[src/rtl/csa_rr_arbiter.sv]
// csa_rr_arbiter: shares one 32-bit carry-select adder between NREQ
// requesters. Round-robin arbitration with a chain lock that holds the
// grant on one requester and forwards the carry between beats, so that
// requester can build wider sums. Two-stage pipeline: operands are
// registered at accept, and the result is registered one cycle later.
//
// Ports:
//   clk         system clock, rising edge
//   rst_n       synchronous active-low reset
//   req         per-requester request, held until granted
//   req_a/req_b packed operands, slice i = bits [32i+31:32i]
//   req_cin     carry-in, used on unchained ops and on the first chain beat
//   req_chain   1 = another beat of this multi-word add follows
//   gnt         one-hot combinational grant
//   resp_valid  one-cycle pulse per accepted op, two cycles after accept
//   resp_id     requester that owns the result
//   resp_sum    A+B+cin mod 2^32 (held while resp_valid=0)
//   resp_cout   carry out of bit 31 (held while resp_valid=0)
//   busy        lock | s1_valid | resp_valid

// bit32_CSA: 32-bit carry-select adder built from eight 4-bit blocks.
// Each block precomputes its sum for both carry-in values, and the
// incoming block carry only drives the select. sum[39:32] is always 0.
module bit32_CSA (
  input  logic [31:0] a,
  input  logic [31:0] b,
  input  logic        cin,
  output logic [39:0] sum,
  output logic        cout
);

  logic [4:0]  r0 [8];
  logic [4:0]  r1 [8];
  logic [31:0] sum_lo;
  logic        c;

  for (genvar k = 0; k < 8; k++) begin : g_blk
    assign r0[k] = {1'b0, a[4*k +: 4]} + {1'b0, b[4*k +: 4]};
    assign r1[k] = {1'b0, a[4*k +: 4]} + {1'b0, b[4*k +: 4]} + 5'd1;
  end

  always_comb begin
    c      = cin;
    sum_lo = '0;
    for (int k = 0; k < 8; k++) begin
      sum_lo[4*k +: 4] = c ? r1[k][3:0] : r0[k][3:0];
      c                = c ? r1[k][4]   : r0[k][4];
    end
  end

  assign sum  = {8'h00, sum_lo};
  assign cout = c;

endmodule

module csa_rr_arbiter #(
  parameter int NREQ = 4,
  parameter int ID_W = 2
) (
  input  logic              clk,
  input  logic              rst_n,
  input  logic [NREQ-1:0]   req,
  input  logic [NREQ*32-1:0] req_a,
  input  logic [NREQ*32-1:0] req_b,
  input  logic [NREQ-1:0]   req_cin,
  input  logic [NREQ-1:0]   req_chain,
  output logic [NREQ-1:0]   gnt,
  output logic              resp_valid,
  output logic [ID_W-1:0]   resp_id,
  output logic [31:0]       resp_sum,
  output logic              resp_cout,
  output logic              busy
);

  logic [ID_W-1:0] ptr;
  logic            lock;
  logic [ID_W-1:0] lock_id;
  logic            carry_save;

  logic            s1_valid;
  logic [31:0]     s1_a;
  logic [31:0]     s1_b;
  logic            s1_cin;
  logic [ID_W-1:0] s1_id;

  logic [39:0]     add_sum;
  logic            add_cout;
  logic            unused_add_hi;

  logic            found;
  logic [ID_W-1:0] idx;

  logic            acc;
  logic [ID_W-1:0] acc_id;
  logic [ID_W-1:0] ptr_inc;
  logic [31:0]     a_sel;
  logic [31:0]     b_sel;
  logic            cin_req;
  logic            chain_sel;
  logic            cin_eff;

  bit32_CSA u_add (
    .a    (s1_a),
    .b    (s1_b),
    .cin  (s1_cin),
    .sum  (add_sum),
    .cout (add_cout)
  );

  assign unused_add_hi = ^add_sum[39:32];

  // While locked, only the lock owner may be granted, even when it is idle.
  always_comb begin
    gnt   = '0;
    found = 1'b0;
    idx   = '0;
    if (rst_n) begin
      if (lock) begin
        gnt[lock_id] = req[lock_id];
      end else begin
        for (int k = 0; k < NREQ; k++) begin
          idx = ID_W'((int'(ptr) + k) % NREQ);
          if (!found && req[idx]) begin
            gnt[idx] = 1'b1;
            found    = 1'b1;
          end
        end
      end
    end
  end

  // gnt is one-hot, so OR-ing the selected slices is a clean mux.
  always_comb begin
    acc_id    = '0;
    ptr_inc   = '0;
    a_sel     = '0;
    b_sel     = '0;
    cin_req   = 1'b0;
    chain_sel = 1'b0;
    for (int k = 0; k < NREQ; k++) begin
      if (gnt[k]) begin
        acc_id    = ID_W'(k);
        ptr_inc   = ID_W'((k + 1) % NREQ);
        a_sel     = req_a[32*k +: 32];
        b_sel     = req_b[32*k +: 32];
        cin_req   = req_cin[k];
        chain_sel = req_chain[k];
      end
    end
  end

  assign acc = |(req & gnt);

  // A locked beat takes the previous beat's carry: straight from the adder
  // if that beat is still in stage 1, otherwise from the saved copy.
  assign cin_eff = lock ? (s1_valid ? add_cout : carry_save) : cin_req;

  always_ff @(posedge clk) begin
    if (!rst_n) begin
      ptr        <= '0;
      lock       <= 1'b0;
      lock_id    <= '0;
      carry_save <= 1'b0;
      s1_valid   <= 1'b0;
      s1_a       <= '0;
      s1_b       <= '0;
      s1_cin     <= 1'b0;
      s1_id      <= '0;
      resp_valid <= 1'b0;
      resp_id    <= '0;
      resp_sum   <= '0;
      resp_cout  <= 1'b0;
    end else begin
      s1_valid <= acc;
      if (acc) begin
        s1_a   <= a_sel;
        s1_b   <= b_sel;
        s1_cin <= cin_eff;
        s1_id  <= acc_id;
        if (chain_sel) begin
          lock    <= 1'b1;
          lock_id <= acc_id;
        end else begin
          lock <= 1'b0;
          ptr  <= ptr_inc;
        end
      end

      if (s1_valid) begin
        carry_save <= add_cout;
      end

      resp_valid <= s1_valid;
      if (s1_valid) begin
        resp_sum  <= add_sum[31:0];
        resp_cout <= add_cout;
        resp_id   <= s1_id;
      end
    end
  end

  assign busy = lock | s1_valid | resp_valid;

endmodule

[config.mk]
export PLATFORM = ihp-sg13g2
export DESIGN_NAME = csa_rr_arbiter
export DESIGN_NICKNAME = d
export VERILOG_FILES = /design/src/rtl/csa_rr_arbiter.sv
export SDC_FILE = /design/constraint.sdc
export NUM_CORES = 1
export LEC_CHECK = 0
export ABC_CLOCK_PERIOD_IN_PS = 2150
export BUFFER_PORTS_ARGS = -buffer_cell sg13g2_buf_2
export CAP_MARGIN = 20
export CORE_ASPECT_RATIO = 1.4
export CORE_MARGIN = 20
export CORE_UTILIZATION = 35
export CTS_CLUSTER_SIZE = 4
export DETAILED_ROUTE_END_ITERATION = 6
export PLACE_DENSITY = 0.59
export SYNTH_ARGS = -nofsm -noshare
export SYNTH_HDL_FRONTEND = slang
export SYNTH_SLANG_ARGS = --single-unit
[constraint.sdc]
create_clock -name clk -period 2.15 [get_ports clk]
set_input_delay 0.1075 -clock clk [delete_from_list [all_inputs] [get_ports clk]]
set_output_delay 0.1075 -clock clk [all_outputs]
set_load 0.01 [all_outputs]
Yosys cells after proc, flatten, opt, wreduce, memory -nomap -nowiden

Index checks and enable logic that the tools add are counted.

Register bits after elaboration: 110
Bits in latches: 0
Bits in writable memories: 0
Bits in read-only memories: 0
Output and inout bits: 41
Word-level logic and storage cells: 147
Memories: 0

Add/subtract/negate cells: 19
Multiply operators: 0
Divide/modulo/power cells: 0
$lt $le $gt $ge: 10
Eq/ne operators: 0
Shift operators: 0
Mux-type cells: 83
Bitwise operators: 8
Reduce and logical (&&, ||, !) cells: 14

Operators by type and width:

| operator                                                                     | number |
|---|---|
| 32-bit 2-to-1 mux                                                            | 8 |
| 4-bit 2-to-1 mux                                                             | 20 |
| 4-bit by 4-bit adder with 5-bit output                                       | 8 |
| 5-bit by 1-bit adder with 5-bit output, second input constant                | 8 |
| 1-bit 2-to-1 mux                                                             | 40 |
| 2-bit by 3-bit less-than comparator with 1-bit output, second input constant | 5 |
| 4-bit bitwise OR                                                             | 3 |
| 1-bit binary-select mux with 2-bit select                                    | 5 |
| 1-bit demux with 2-bit select                                                | 5 |
| 2-bit by 1-bit >= comparator with 1-bit output, second input constant        | 5 |
| 2-bit 2-to-1 mux                                                             | 5 |
| 4-bit AND                                                                    | 2 |
| 1-bit logical AND                                                            | 8 |
| 2-bit adder, second input constant                                           | 2 |
| 2-bit AND reduction                                                          | 2 |
| 4-bit OR reduction                                                           | 1 |
| 1-bit logical NOT                                                            | 3 |
| 2-bit by 1-bit adder with 2-bit output, second input constant                | 1 |
| 1-bit bitwise OR                                                             | 2 |
| 1-bit NOT                                                                    | 1 |

Logic depth before layout (Yosys ltp)

Gate-level depths: netlist of the first run.

Depth in word-level cells: 26
Mapped depth: 16
Depth with buffers taken out: 12

Cells and area by module

From an unflattened synthesis of the first run, not the netlist that was laid out.

Cell total of the unflattened synthesis: 1040
Area total of the unflattened synthesis: 14084.2 µm²

By module, submodules not included:

| module         | instances | cells an instance | area each (µm²) | seq. area each (µm²) |
|---|---|---|---|---|
| csa_rr_arbiter | 1         | 753               | 11020.0         | 5388.8 |
| bit32_CSA      | 1         | 287               | 3064.3          | 0.0 |

Worst setup path before layout of the first run

OpenSTA, ideal clock, no wires.

Kind: reg-to-reg
Start: reg s1_a[1]
End: reg resp_sum[27]
Library setup time: 129 ps
Data arrival time: 1810 ps
Setup slack: 210 ps
Stages on the path, launching flop included: 16
Clock period less this slack: 1940 ps
Cells stage by stage: dfrbpq_1 -> buf_8 -> a22oi_1 -> xnor2_1 -> a22oi_1 -> a21o_1 -> o21ai_1 -> buf_4 -> a221oi_1 -> buf_4 -> o21ai_1 -> a221oi_1 -> buf_2 -> or4_1 -> xor2_1 -> o21ai_1

Cells in the longest elaborated chain, start to end: 9

Ends and longest elaborated chain:

| item                                     | RTL line | text |
|---|---|---|
| start: declaration                       | 81       | `logic [31:0] s1_a;` |
| start signal: assignment                 | 176      | `s1_a <= a_sel;` |
| 4-bit by 4-bit adder with 5-bit output * | 38, 39   |  |
| 5-bit by 1-bit adder with 5-bit output   | 39       | `assign r1[k] = {1'b0, a[4*k +: 4]} + {1'b0, b[4*k +: 4]} + 5'd1;` |
| 1-bit 2-to-1 mux * (6 in a row)          | 47       | `c = c ? r1[k][4] : r0[k][4];` |
| 4-bit 2-to-1 mux *                       | 46       | `sum_lo[4*k +: 4] = c ? r1[k][3:0] : r0[k][3:0];` |
| end signal: assignment                   | 195      | `resp_sum <= add_sum[31:0];` |
| end: declaration                         | 70       | `output logic [31:0] resp_sum,` |

Every way passes the cells marked *; elsewhere a longest branch is shown, timed or not.
A chain may end at the register's enable or synchronous reset.

Final worst setup path of the first run

Start: reg s1_a[4]
End: reg resp_sum[24]

Cells in the longest elaborated chain, start to end: 8

Ends and longest elaborated chain:

| item                                     | RTL line |
|---|---|
| 4-bit by 4-bit adder with 5-bit output * | 38, 39 |
| 5-bit by 1-bit adder with 5-bit output   | 39 |
| 1-bit 2-to-1 mux * (5 in a row)          | 47 |
| 4-bit 2-to-1 mux *                       | 46 |

Marks and branches as above.

==> results.json, run 1 <==
{
  "irDropWorstVdd_v": 0.0220,
  "setup.reg_to_reg.worst_slack_ns": 0.12,
  "pre_cts_slack_ns": 0.0662,
  "synth_top_cell_area_share_pct": 40.3,
  "initial_utilization_pct": 35.8,
  "setup.worst_path.end_class": "flop",
  "synth-seq-area-share_pct": 40.3,
  "most_common_library_cell_in_the_layout_ignoring_fill_and_taps": "sg13g2_buf_2",
  "timing.hold.worst.start": "req_b[82]",
  "clk_pin_slew_ns": 0.03,
  "timing.rr.end": "resp_sum[24]",
  "dieArea_um2": 55600,
  "drc_violation_total_after_the_first_tritonroute_iteration": 327,
  "tightestPinTransition_ns": 0.352,
  "drt_pass1_iterations": 4,
  "crit_path_start": "s1_a[4]",
  "period_share_pct": 94.4,
  "totalWireLength_mm": 41.3,
  "cts_buffers": 17,
  "place.gp.congestion": 0.614,
  "syn-cell-area_um2": 13400,
  "synth_cell_types": 31,
  "clock_path_buffers": 2,
  "cts_tree": "done",
  "finish.net_count": 1844,
  "cp-start-kind": "flop",
  "crit-reg2reg-launch": "s1_a[4]",
  "worst_hold_path_depth": 3,
  "hold_path_class": "in2reg",
  "floorplan.io_pins": 311,
  "portBuffers": 310,
  "synth_cells": 985,
  "power_density_nw_per_um2": 444,
  "via_per_inst": 5.48,
  "worst_min_delay_path_endpoint": "s1_b[18]",
  "worst_r2r_path_depth": 15,
  "grt_first_pass_wirelength_mm": 60.7,
  "fanout_violations": 1,
  "route.detailed.drc": 0,
  "path_max_fanout": 5,
  "grt_setup_unrepaired": "yes",
  "antenna_cells": 0,
  "yosys_warnings": 1,
  "report.final.hold_viol_count": 0,
  "yosys.area.top_type": "sg13g2_dfrbpq_1",
  "grt.total_usage_pct": 9.62,
  "cp.required_ns": 2.33,
  "layout_setup_ws_ns": 0.121,
  "failed_checks": "fanout limit",
  "timing.critical_path.arrival_ns": 2.21,
  "final_ant_viol_nets": 0,
  "grt_pass1_vias": 8782,
  "clockRootBuffer": "sg13g2_buf_8",
  "finalWorstPathRequiredPeriod_ns": 2.03,
  "power_leakage_uw": 1.21,
  "setup.worst_path.class": "reg2reg",
  "sum_of_metal4_wire_segment_lengths_after_detailed_routing_mm": 1.09,
  "antenna_found_initial": 0,
  "floorplan.core_area_um2": 37300,
  "dp_hpwl_mm": 33.6,
  "setup_viol": 0,
  "cap_viol_max_count": 0,
  "final_cell_mix": "sg13g2_buf_2 (324), sg13g2_nand2_1 (252), sg13g2_dlygate4sd3_1 (116)",
  "max_freq_mhz": 493,
  "row_count": 60,
  "worst_clock_skew_ns": 0.00366,
  "result_of_the_run": "finished, violations left",
  "tap_cells": 0,
  "area_growth_pct": 49.2,
  "post_drt_wl_per_cell_um": 26.2,
  "dr_total_vias": 8618,
  "yosys_register_bits": 110,
  "wl_metal2_mm": 21.6,
  "netlist_top_cells_area": "sg13g2_dfrbpq_1 (40%), sg13g2_nand2_1 (14%), sg13g2_a22oi_1 (6.3%), sg13g2_xnor2_1 (5.8%), sg13g2_nand4_1 (5.5%)",
  "cts-htree-levels": 4,
  "grt.overflow.total": 0,
  "worst_skew_pair.late_latency_ns": 0.30,
  "maxSlewViolCount": 0,
  "totalPowerFinal_uw": 8860,
  "slew-limit-headroom_pct": 86.0,
  "cts_num_sinks": 110,
  "pin_count_of_the_biggest_net_entering_global_routing": 17,
  "fp.dieH_um": 271,
  "fillers": 2210,
  "wl_metal3_mm": 18.6,
  "ratio_of_cells_with_drive_above_1_in_the_final_layout_pct": 22.7,
  "dieWidth_um": 205,
  "postSynthAreaPerCell_um2": 13.6
}
logic make-up after synthesis:
| group | share of synthesized area, % |
|---|---|
| DFF | 40.3 |
| and+or+nand+nor | 30.3 |
| xor gates and xnor gates | 7.39 |
| buffers and inverters | 5.68 |
| AOI/OAI and AO/OA | 15.8 |
| other | 0.0543 |
| muxes | 0.408 |
synthesized netlist by cell type:
cell type	n
sg13g2_and4_1	1
sg13g2_and2_1	8
sg13g2_nand4_1	67
sg13g2_xor2_1	15
sg13g2_nor2b_1	7
sg13g2_a22oi_1	77
sg13g2_nand2b_1	7
sg13g2_a221oi_1	9
sg13g2_mux2_1	3
sg13g2_nor4_1	4
sg13g2_inv_1	30
sg13g2_buf_2	7
sg13g2_nor2_1	73
sg13g2_nand3_1	11
sg13g2_dfrbpq_1	110
sg13g2_o21ai_1	66
sg13g2_or3_1	4
sg13g2_nor3_1	26
sg13g2_a21oi_1	49
sg13g2_tiehi	1
sg13g2_or4_1	2
sg13g2_or2_1	12
sg13g2_a21o_1	8
sg13g2_buf_4	2
sg13g2_buf_1	66
sg13g2_nand3b_1	4
sg13g2_nor3_2	2
sg13g2_xnor2_1	53
sg13g2_nand2_1	253
sg13g2_buf_8	1
sg13g2_and3_1	7
power by group:
| part | switching, uW | internal, uW |
|---|---|---|
| registers | 417 | 3670 |
| clock network | 597 | 1120 |
| logic | 1620 | 1440 |
through the flow:
step | hold WS (ns) | utilization [%] | instances | TNS, ns | cell area [um2]
CTS | 0.000601 | 52.5 | 1546 | 0 | 19600
global placement | 0.284 | 45.8 | 1420 | 0 | 17100
detailed placement | 0.287 | 45.8 | 1420 | 0 | 17100
global route | 0.0000710 | 53.4 | 1574 | -0.0488 | 19900
finish | 0.0169 | 53.4 | 1574 | 0 | 19900
floorplan | 0.239 | - | 1094 | 0 | 14200
final cells by class:
cell class / count / area (um2) / share of cell area, %
sequential: 110 / 5400 / 27.1
inverter: 30 / 169 / 0.846
clock buffer: 17 / 749 / 3.76
timing repair buffer: 537 / 5590 / 28.1
clock inverter: 2 / 10.9 / 0.0546
multi-input combinational: 768 / 7220 / 36.2
tie: 110 / 798 / 4.00
worst max-delay path, cell delays in order (launching register included):
cell	delay, ns
sg13g2_dfrbpq_2	0.20
sg13g2_a22oi_1	0.17
sg13g2_o21ai_1	0.12
sg13g2_a221oi_1	0.19
sg13g2_or3_1	0.15
sg13g2_o21ai_1	0.07
sg13g2_a221oi_1	0.17
sg13g2_buf_4	0.15
sg13g2_o21ai_1	0.08
sg13g2_a221oi_1	0.15
sg13g2_buf_2	0.13
sg13g2_buf_1	0.08
sg13g2_buf_1	0.07
sg13g2_o21ai_1	0.05
sg13g2_nand3_1	0.05
sg13g2_a21oi_1	0.06
routing by layer:
| layer | up-vias | share of wire, % | GRT usage, % |
|---|---|---|---|
| Metal5 | - | 0.0073 | 0 |
| Metal4 | 2 | 2.6 | 0.111 |
| Metal3 | 177 | 45 | 15.7 |
| Metal2 | 3866 | 52 | 23.6 |
| Metal1 | 4573 | - | - |
how the worst max path moves through the flow:
stage | to | slack (ns) | depth (start not counted)
after floorplan | resp_sum[27] | 0.21 | 15
after global placement | resp_sum[25] | 0.12 | 13
after CTS | s1_a[3] | 0.02 | 10
final | resp_sum[24] | 0.12 | 15
after global routing | resp_sum[24] | -0.03 | 15
after detailed placement | resp_sum[25] | 0.07 | 13
state kept, by name, summed over array words and instances (netlist names):
| signal | count |
|---|---|
| carry_save | 1 |
| lock | 1 |
| lock_id | 2 |
| ptr | 2 |
| resp_cout | 1 |
| resp_id | 2 |
| resp_sum | 32 |
| resp_valid | 1 |
| s1_a | 32 |
| s1_b | 32 |
| s1_cin | 1 |
| s1_id | 2 |
| s1_valid | 1 |
repair_timing:
item | in CTS | in global routing
setup buffers | 0 | 19
hold endpoints to repair | 51 | 8
hold buffers | 107 | 9
endpoints found under the setup margin | 1 | 31
pin swaps | 0 | 14
gates resized for setup | 1 | 21
(Power assumes the default switching activity.)
==> run 2: changes to the inputs <==
==> config.mk (replaced) <==
export PLATFORM = ihp-sg13g2
export DESIGN_NAME = csa_rr_arbiter
export DESIGN_NICKNAME = d
export VERILOG_FILES = /design/src/rtl/csa_rr_arbiter.sv
export SDC_FILE = /design/constraint.sdc
export NUM_CORES = 1
export LEC_CHECK = 0
export ABC_CLOCK_PERIOD_IN_PS = 2300
export BUFFER_PORTS_ARGS = -buffer_cell sg13g2_buf_2
export CAP_MARGIN = 20
export CELL_PAD_IN_SITES_DETAIL_PLACEMENT = 1
export CELL_PAD_IN_SITES_GLOBAL_PLACEMENT = 2
export CORE_ASPECT_RATIO = 1.4
export CORE_MARGIN = 20
export CORE_UTILIZATION = 30
export CTS_CLUSTER_SIZE = 4
export DETAILED_ROUTE_END_ITERATION = 6
export PLACE_DENSITY = 0.82
export SYNTH_ARGS = -nofsm -noshare
export SYNTH_HDL_FRONTEND = slang
export SYNTH_SLANG_ARGS = --single-unit
==> constraint.sdc (replaced) <==
create_clock -name clk -period 2.3 [get_ports clk]
set_input_delay 0.115 -clock clk [delete_from_list [all_inputs] [get_ports clk]]
set_output_delay 0.115 -clock clk [all_outputs]
set_load 0.01 [all_outputs]
==> run 2 against run 1 <==
Effect of this change:
- the flow still finishes with violations (fanout limit)
- wire length increased by 8.7%
- register-to-register slack improved by 0.02 ns
- non-clock buffer count decreased by 27
- clock power decreased by 6%
- fmax decreased by 5.9%
- combinational power decreased by 6%
- core utilization decreased by 8.6 points
- sequential power decreased by 6.1%
- final cell count decreased by 1.7%
- critical path depth decreased by 2
- clock-buffer cell count unchanged
- sequential cell count unchanged
==> results.json, run 2 (synthesized netlist as in run 1, its figures left out) <==
{
  "power_leakage_uw": 1.47,
  "cp.required_ns": 2.48,
  "clk_pin_slew_ns": 0.03,
  "cts_buffers": 17,
  "layout_setup_ws_ns": 0.143,
  "pre_cts_slack_ns": 0.0296,
  "fanout_violations": 1,
  "timing.critical_path.arrival_ns": 2.34,
  "hold_path_class": "in2reg",
  "power_density_nw_per_um2": 425,
  "maxSlewViolCount": 0,
  "path_max_fanout": 8,
  "clockRootBuffer": "sg13g2_buf_8",
  "drc_violation_total_after_the_first_tritonroute_iteration": 314,
  "dieWidth_um": 218,
  "sum_of_metal4_wire_segment_lengths_after_detailed_routing_um": 852,
  "grt.overflow.total": 0,
  "cp-start-kind": "flop",
  "ratio_of_cells_with_drive_above_1_in_the_final_layout_pct": 22.8,
  "place.gp.congestion": 0.589,
  "setup.worst_path.end_class": "flop",
  "finish.net_count": 1817,
  "biggestRegsByFlops": "resp_sum: 32 flops, s1_a: 32 flops, s1_b: 32 flops",
  "final_ant_viol_nets": 0,
  "pin_count_of_the_biggest_net_entering_global_routing": 17,
  "area_growth_pct": 46.7,
  "route.detailed.drc": 0,
  "worst_skew_pair.late_latency_ns": 0.31,
  "totalPowerFinal_uw": 8330,
  "post_drt_wl_per_cell_um": 29.0,
  "dp_hpwl_mm": 36.0,
  "postPlaceCellArea_um2": 17000,
  "cts-htree-levels": 4,
  "fillers": 3254,
  "grt_setup_unrepaired": "yes",
  "floorplan.io_pins": 311,
  "final_cell_mix": "sg13g2_buf_2 (324), sg13g2_nand2_1 (253), sg13g2_dfrbpq_1 (110), sg13g2_tiehi (110), sg13g2_dlygate4sd3_1 (103)",
  "cts_num_sinks": 110,
  "wl_metal3_mm": 19.2,
  "dieArea_um2": 63300,
  "slew-limit-headroom_pct": 84.7,
  "worst_clock_skew_ns": 0.0160,
  "setup.worst_path.class": "reg2reg",
  "most_common_library_cell_in_the_layout_ignoring_fill_and_taps": "sg13g2_buf_2",
  "initial_utilization_pct": 30.5,
  "grt.total_usage_pct": 9.02,
  "cap_viol_max_count": 0,
  "failed_checks": "fanout limit",
  "antenna_cells": 0,
  "irDropWorstVdd_v": 0.0117,
  "row_count": 65,
  "finalWorstPathRequiredPeriod_ns": 2.16,
  "period_share_pct": 93.8,
  "totalWireLength_mm": 44.8,
  "grt_pass1_vias": 8931,
  "via_per_inst": 5.51,
  "grt_first_pass_wirelength_mm": 64.3,
  "portBuffers": 310,
  "result_of_the_run": "finished, violations left",
  "finish.instance_area_um2": 19600,
  "antenna_found_initial": 0,
  "final_core_utilization_pct": 44.8,
  "clock_path_buffers": 2,
  "report.final.hold_viol_count": 0,
  "floorplan.core_area_um2": 43800,
  "drt_pass1_iterations": 4,
  "wl_metal2_mm": 24.8,
  "tap_cells": 0,
  "dr_total_vias": 8528,
  "cts_tree": "done",
  "fp.dieH_um": 290,
  "setup_viol": 0,
  "tightestPinTransition_ns": 0.384,
  "max_freq_mhz": 464
}
[run 2: final cells by class]
type	instances	area (um2)	share of cell area, %
Inverter	30	165	0.842
Timing Repair Buffer	510	5280	26.9
Clock inverter	2	10.9	0.0555
Tie cell	110	798	4.07
Clock buffer	17	749	3.82
Multi-Input combinational cell	768	7210	36.8
Sequential cell	110	5390	27.5
[run 2: metal layers]
| layer | up-vias | track usage, % | share of wire (%) |
|---|---|---|---|
| Metal1 | 4505 | - | - |
| Metal2 | 3934 | 22.7 | 55 |
| Metal3 | 89 | 14.1 | 43 |
| Metal4 | 0 | 0.104 | 1.9 |
| Metal5 | - | 0 | 0 |
[run 2: critical path: stages (launching register included)]
cell,delay [ns]
sg13g2_dfrbpq_1,0.22
sg13g2_a22oi_1,0.09
sg13g2_nor2_1,0.21
sg13g2_mux2_1,0.22
sg13g2_a22oi_1,0.20
sg13g2_nor3_1,0.10
sg13g2_a221oi_1,0.16
sg13g2_buf_4,0.17
sg13g2_o21ai_1,0.09
sg13g2_a221oi_1,0.16
sg13g2_buf_2,0.14
sg13g2_o21ai_1,0.08
sg13g2_a21o_1,0.12
sg13g2_o21ai_1,0.08
[run 2: where the power goes]
part / switching, uW / internal, uW
Combinational: 1530 / 1360
Sequential: 407 / 3420
Clock: 565 / 1050
[run 2: worst paths after layout]
check	start	to	slack [ns]	cells past startpoint
worst max-delay path	s1_a[8]	resp_sum[25]	0.14	13
worst min-delay path	req_b[69]	s1_b[5]	0.02	3
worst max register to register	s1_a[8]	resp_sum[25]	0.14	13
worst min register to register	resp_sum[27]	resp_sum[27]	0.29	2
[run 2: metrics by stage]
step / instances / setup TNS (ns) / hold WS [ns]
floorplan: 1094 / 0 / 0.247
global placement: 1410 / 0 / 0.288
detailed placement: 1410 / 0 / 0.292
CTS: 1498 / 0 / 0.000188
global route: 1547 / -0.114 / 0.00119
finish: 1547 / 0 / 0.0184
[run 2: repair_timing]
action	in CTS	in global routing
setup buffers	0	15
endpoints found under the setup margin	0	26
hold buffers	69	34
endpoints found under the hold margin	37	17
gates resized for setup	0	19
==> run 3: changes to the inputs <==
--- a/config.mk
+++ b/config.mk
@@ -16,6 +16,7 @@
 export CTS_CLUSTER_SIZE = 4
 export DETAILED_ROUTE_END_ITERATION = 6
 export PLACE_DENSITY = 0.82
+export RECOVER_POWER = 100
 export SYNTH_ARGS = -nofsm -noshare
 export SYNTH_HDL_FRONTEND = slang
 export SYNTH_SLANG_ARGS = --single-unit
==> run 3 against run 2 <==
Effect of this change:
- highest routed layer unchanged
- critical endpoint unchanged
- die area stayed put
- clock skew hardly changed
- critical path type unchanged
- via count increased by 0.54%
- the flow still finishes with violations (fanout limit)
- core utilization down 0.17 points
- first-iteration DRC count rose by 0.96%
==> results.json, run 3 (synthesized netlist as in run 1, its figures left out) <==
{
  "path_max_fanout": 8,
  "drt_pass1_iterations": 4,
  "clk_pin_slew_ns": 0.03,
  "route.detailed.drc": 0,
  "cap_viol_max_count": 0,
  "cts_num_sinks": 110,
  "max_freq_mhz": 465,
  "clockRootBuffer": "sg13g2_buf_8",
  "switching_share_pct": 30.1,
  "grt_pass1_vias": 8931,
  "pin_count_of_the_biggest_net_entering_global_routing": 17,
  "grt_setup_unrepaired": "yes",
  "slew-limit-headroom_pct": 84.5,
  "dieArea_um2": 63300,
  "cts_tree": "done",
  "timing.hold.worst.start": "req_b[69]",
  "portBuffers": 310,
  "layout_setup_ws_ns": 0.147,
  "final_ant_viol_nets": 0,
  "dieWidth_um": 218,
  "timing.critical_path.arrival_ns": 2.33,
  "pre_cts_slack_ns": 0.0296,
  "failed_checks": "fanout limit",
  "p_switching_uw": 2500,
  "irDropWorstVdd_v": 0.0112,
  "setup_viol": 0,
  "biggestRegsByFlops": "resp_sum: 32 flops, s1_a: 32 flops, s1_b: 32 flops",
  "result_of_the_run": "finished, violations left",
  "place.gp.congestion": 0.589,
  "antenna_found_initial": 0,
  "tap_cells": 0,
  "cts-htree-levels": 4,
  "final_cell_mix": "sg13g2_buf_2 (283), sg13g2_nand2_1 (253), sg13g2_buf_1 (118)",
  "crit-reg2reg-launch": "s1_a[8]",
  "initial_utilization_pct": 30.5,
  "cp-start-kind": "flop",
  "dr_total_vias": 8574,
  "fp.dieH_um": 290,
  "power.clock.fraction_pct": 19.4,
  "hold_path_class": "in2reg",
  "floorplan.io_pins": 311,
  "ratio_of_cells_with_drive_above_1_in_the_final_layout_pct": 20.1,
  "power_leakage_uw": 1.47,
  "finalWorstPathRequiredPeriod_ns": 2.15,
  "crit_path_start": "s1_a[8]",
  "clock_path_buffers": 2,
  "setup.worst_path.end_class": "flop",
  "tightestPinTransition_ns": 0.388,
  "final_core_utilization_pct": 44.6,
  "totalWireLength_mm": 44.8,
  "antenna_cells": 0,
  "via_per_inst": 5.54,
  "drc_violation_total_after_the_first_tritonroute_iteration": 317,
  "cellInternalPower_uw": 5790,
  "most_common_library_cell_in_the_layout_ignoring_fill_and_taps": "sg13g2_buf_2",
  "grt_first_pass_wirelength_mm": 64.3,
  "register_share_of_total_power_pct": 46.2,
  "area_growth_pct": 46.2,
  "fanout_violations": 1,
  "grt.total_usage_pct": 9.02,
  "period_share_pct": 93.6,
  "dp_hpwl_mm": 36.0,
  "floorplan.core_area_um2": 43800,
  "report.final.hold_viol_count": 0,
  "cp.required_ns": 2.48,
  "grt.overflow.total": 0,
  "power_density_nw_per_um2": 424,
  "worst_skew_pair.late_latency_ns": 0.31,
  "setup.worst_path.class": "reg2reg",
  "power.share.combinational_pct": 34.4,
  "cts_buffers": 17,
  "post_drt_wl_per_cell_um": 29.0,
  "finish.net_count": 1817,
  "worst_clock_skew_ns": 0.0160,
  "row_count": 65,
  "maxSlewViolCount": 0
}
## run 3: critical path: stages, from the launching register on
cell             delay [ns]
sg13g2_dfrbpq_1        0.22
sg13g2_a22oi_1         0.09
sg13g2_nor2_1          0.22
sg13g2_mux2_1          0.22
sg13g2_a22oi_1         0.19
sg13g2_nor3_1          0.10
sg13g2_a221oi_1        0.16
sg13g2_buf_4           0.17
sg13g2_o21ai_1         0.09
sg13g2_a221oi_1        0.16
sg13g2_buf_2           0.14
sg13g2_o21ai_1         0.08
sg13g2_a21o_1          0.12
sg13g2_o21ai_1         0.08
## run 3: final timing paths
| check | to | depth (start not counted) | slack (ns) |
|---|---|---|---|
| worst min-delay path | s1_b[5] | 3 | 0.02 |
| worst max register to register | resp_sum[25] | 13 | 0.15 |
| worst min register to register | resp_sum[27] | 2 | 0.29 |
| worst max-delay path | resp_sum[25] | 13 | 0.15 |
## run 3: area by class of cell
cell class                 instances  area [um2]
sequential                       110        5390
clock inverter                     2        10.9
clock buffer                      17         749
timing repair buffer             510        5200
fill                            3270       24200
inverter                          30         165
multi-input combinational        768        7210
tie                              110         798
## run 3: per-stage QoR
step           TNS, ns  cells  hold WS (ns)  total power (uW)  cell area, um2
6_report             0   1547        0.0183              8290           19500
5_1_grt         -0.114   1547       0.00119              8810           19500
4_1_cts              0   1498      0.000188              8280           18900
3_5_place_dp         0   1410         0.292              6490           17000
3_3_place_gp         0   1410         0.288              6440           17000
2_1_floorplan        0   1094         0.247              5490           14200
## run 3: power groups by stage
stage               clock (uW)  combinational [uW]  sequential, uW
floorplan                    0                1790            3700
global route              1710                3190            3900
CTS                       1640                2800            3840
global placement             0                2590            3840
finish                    1610                2850            3830
detailed placement           0                2620            3860
## run 3: per-layer routing
| layer | global-route usage, % | wire [um] |
|---|---|---|
| Metal3 | 14.1 | 19200 |
| Metal5 | 0 | 0 |
| Metal4 | 0.104 | 899 |
| Metal2 | 22.7 | 24800 |
## run 3: timing repair
action | 4_1_cts | 5_1_grt
endpoints found under the setup margin | 0 | 26
resized for setup | 0 | 19
setup buffers | 0 | 15
endpoints found under the hold margin | 37 | 17
hold buffers | 69 | 34
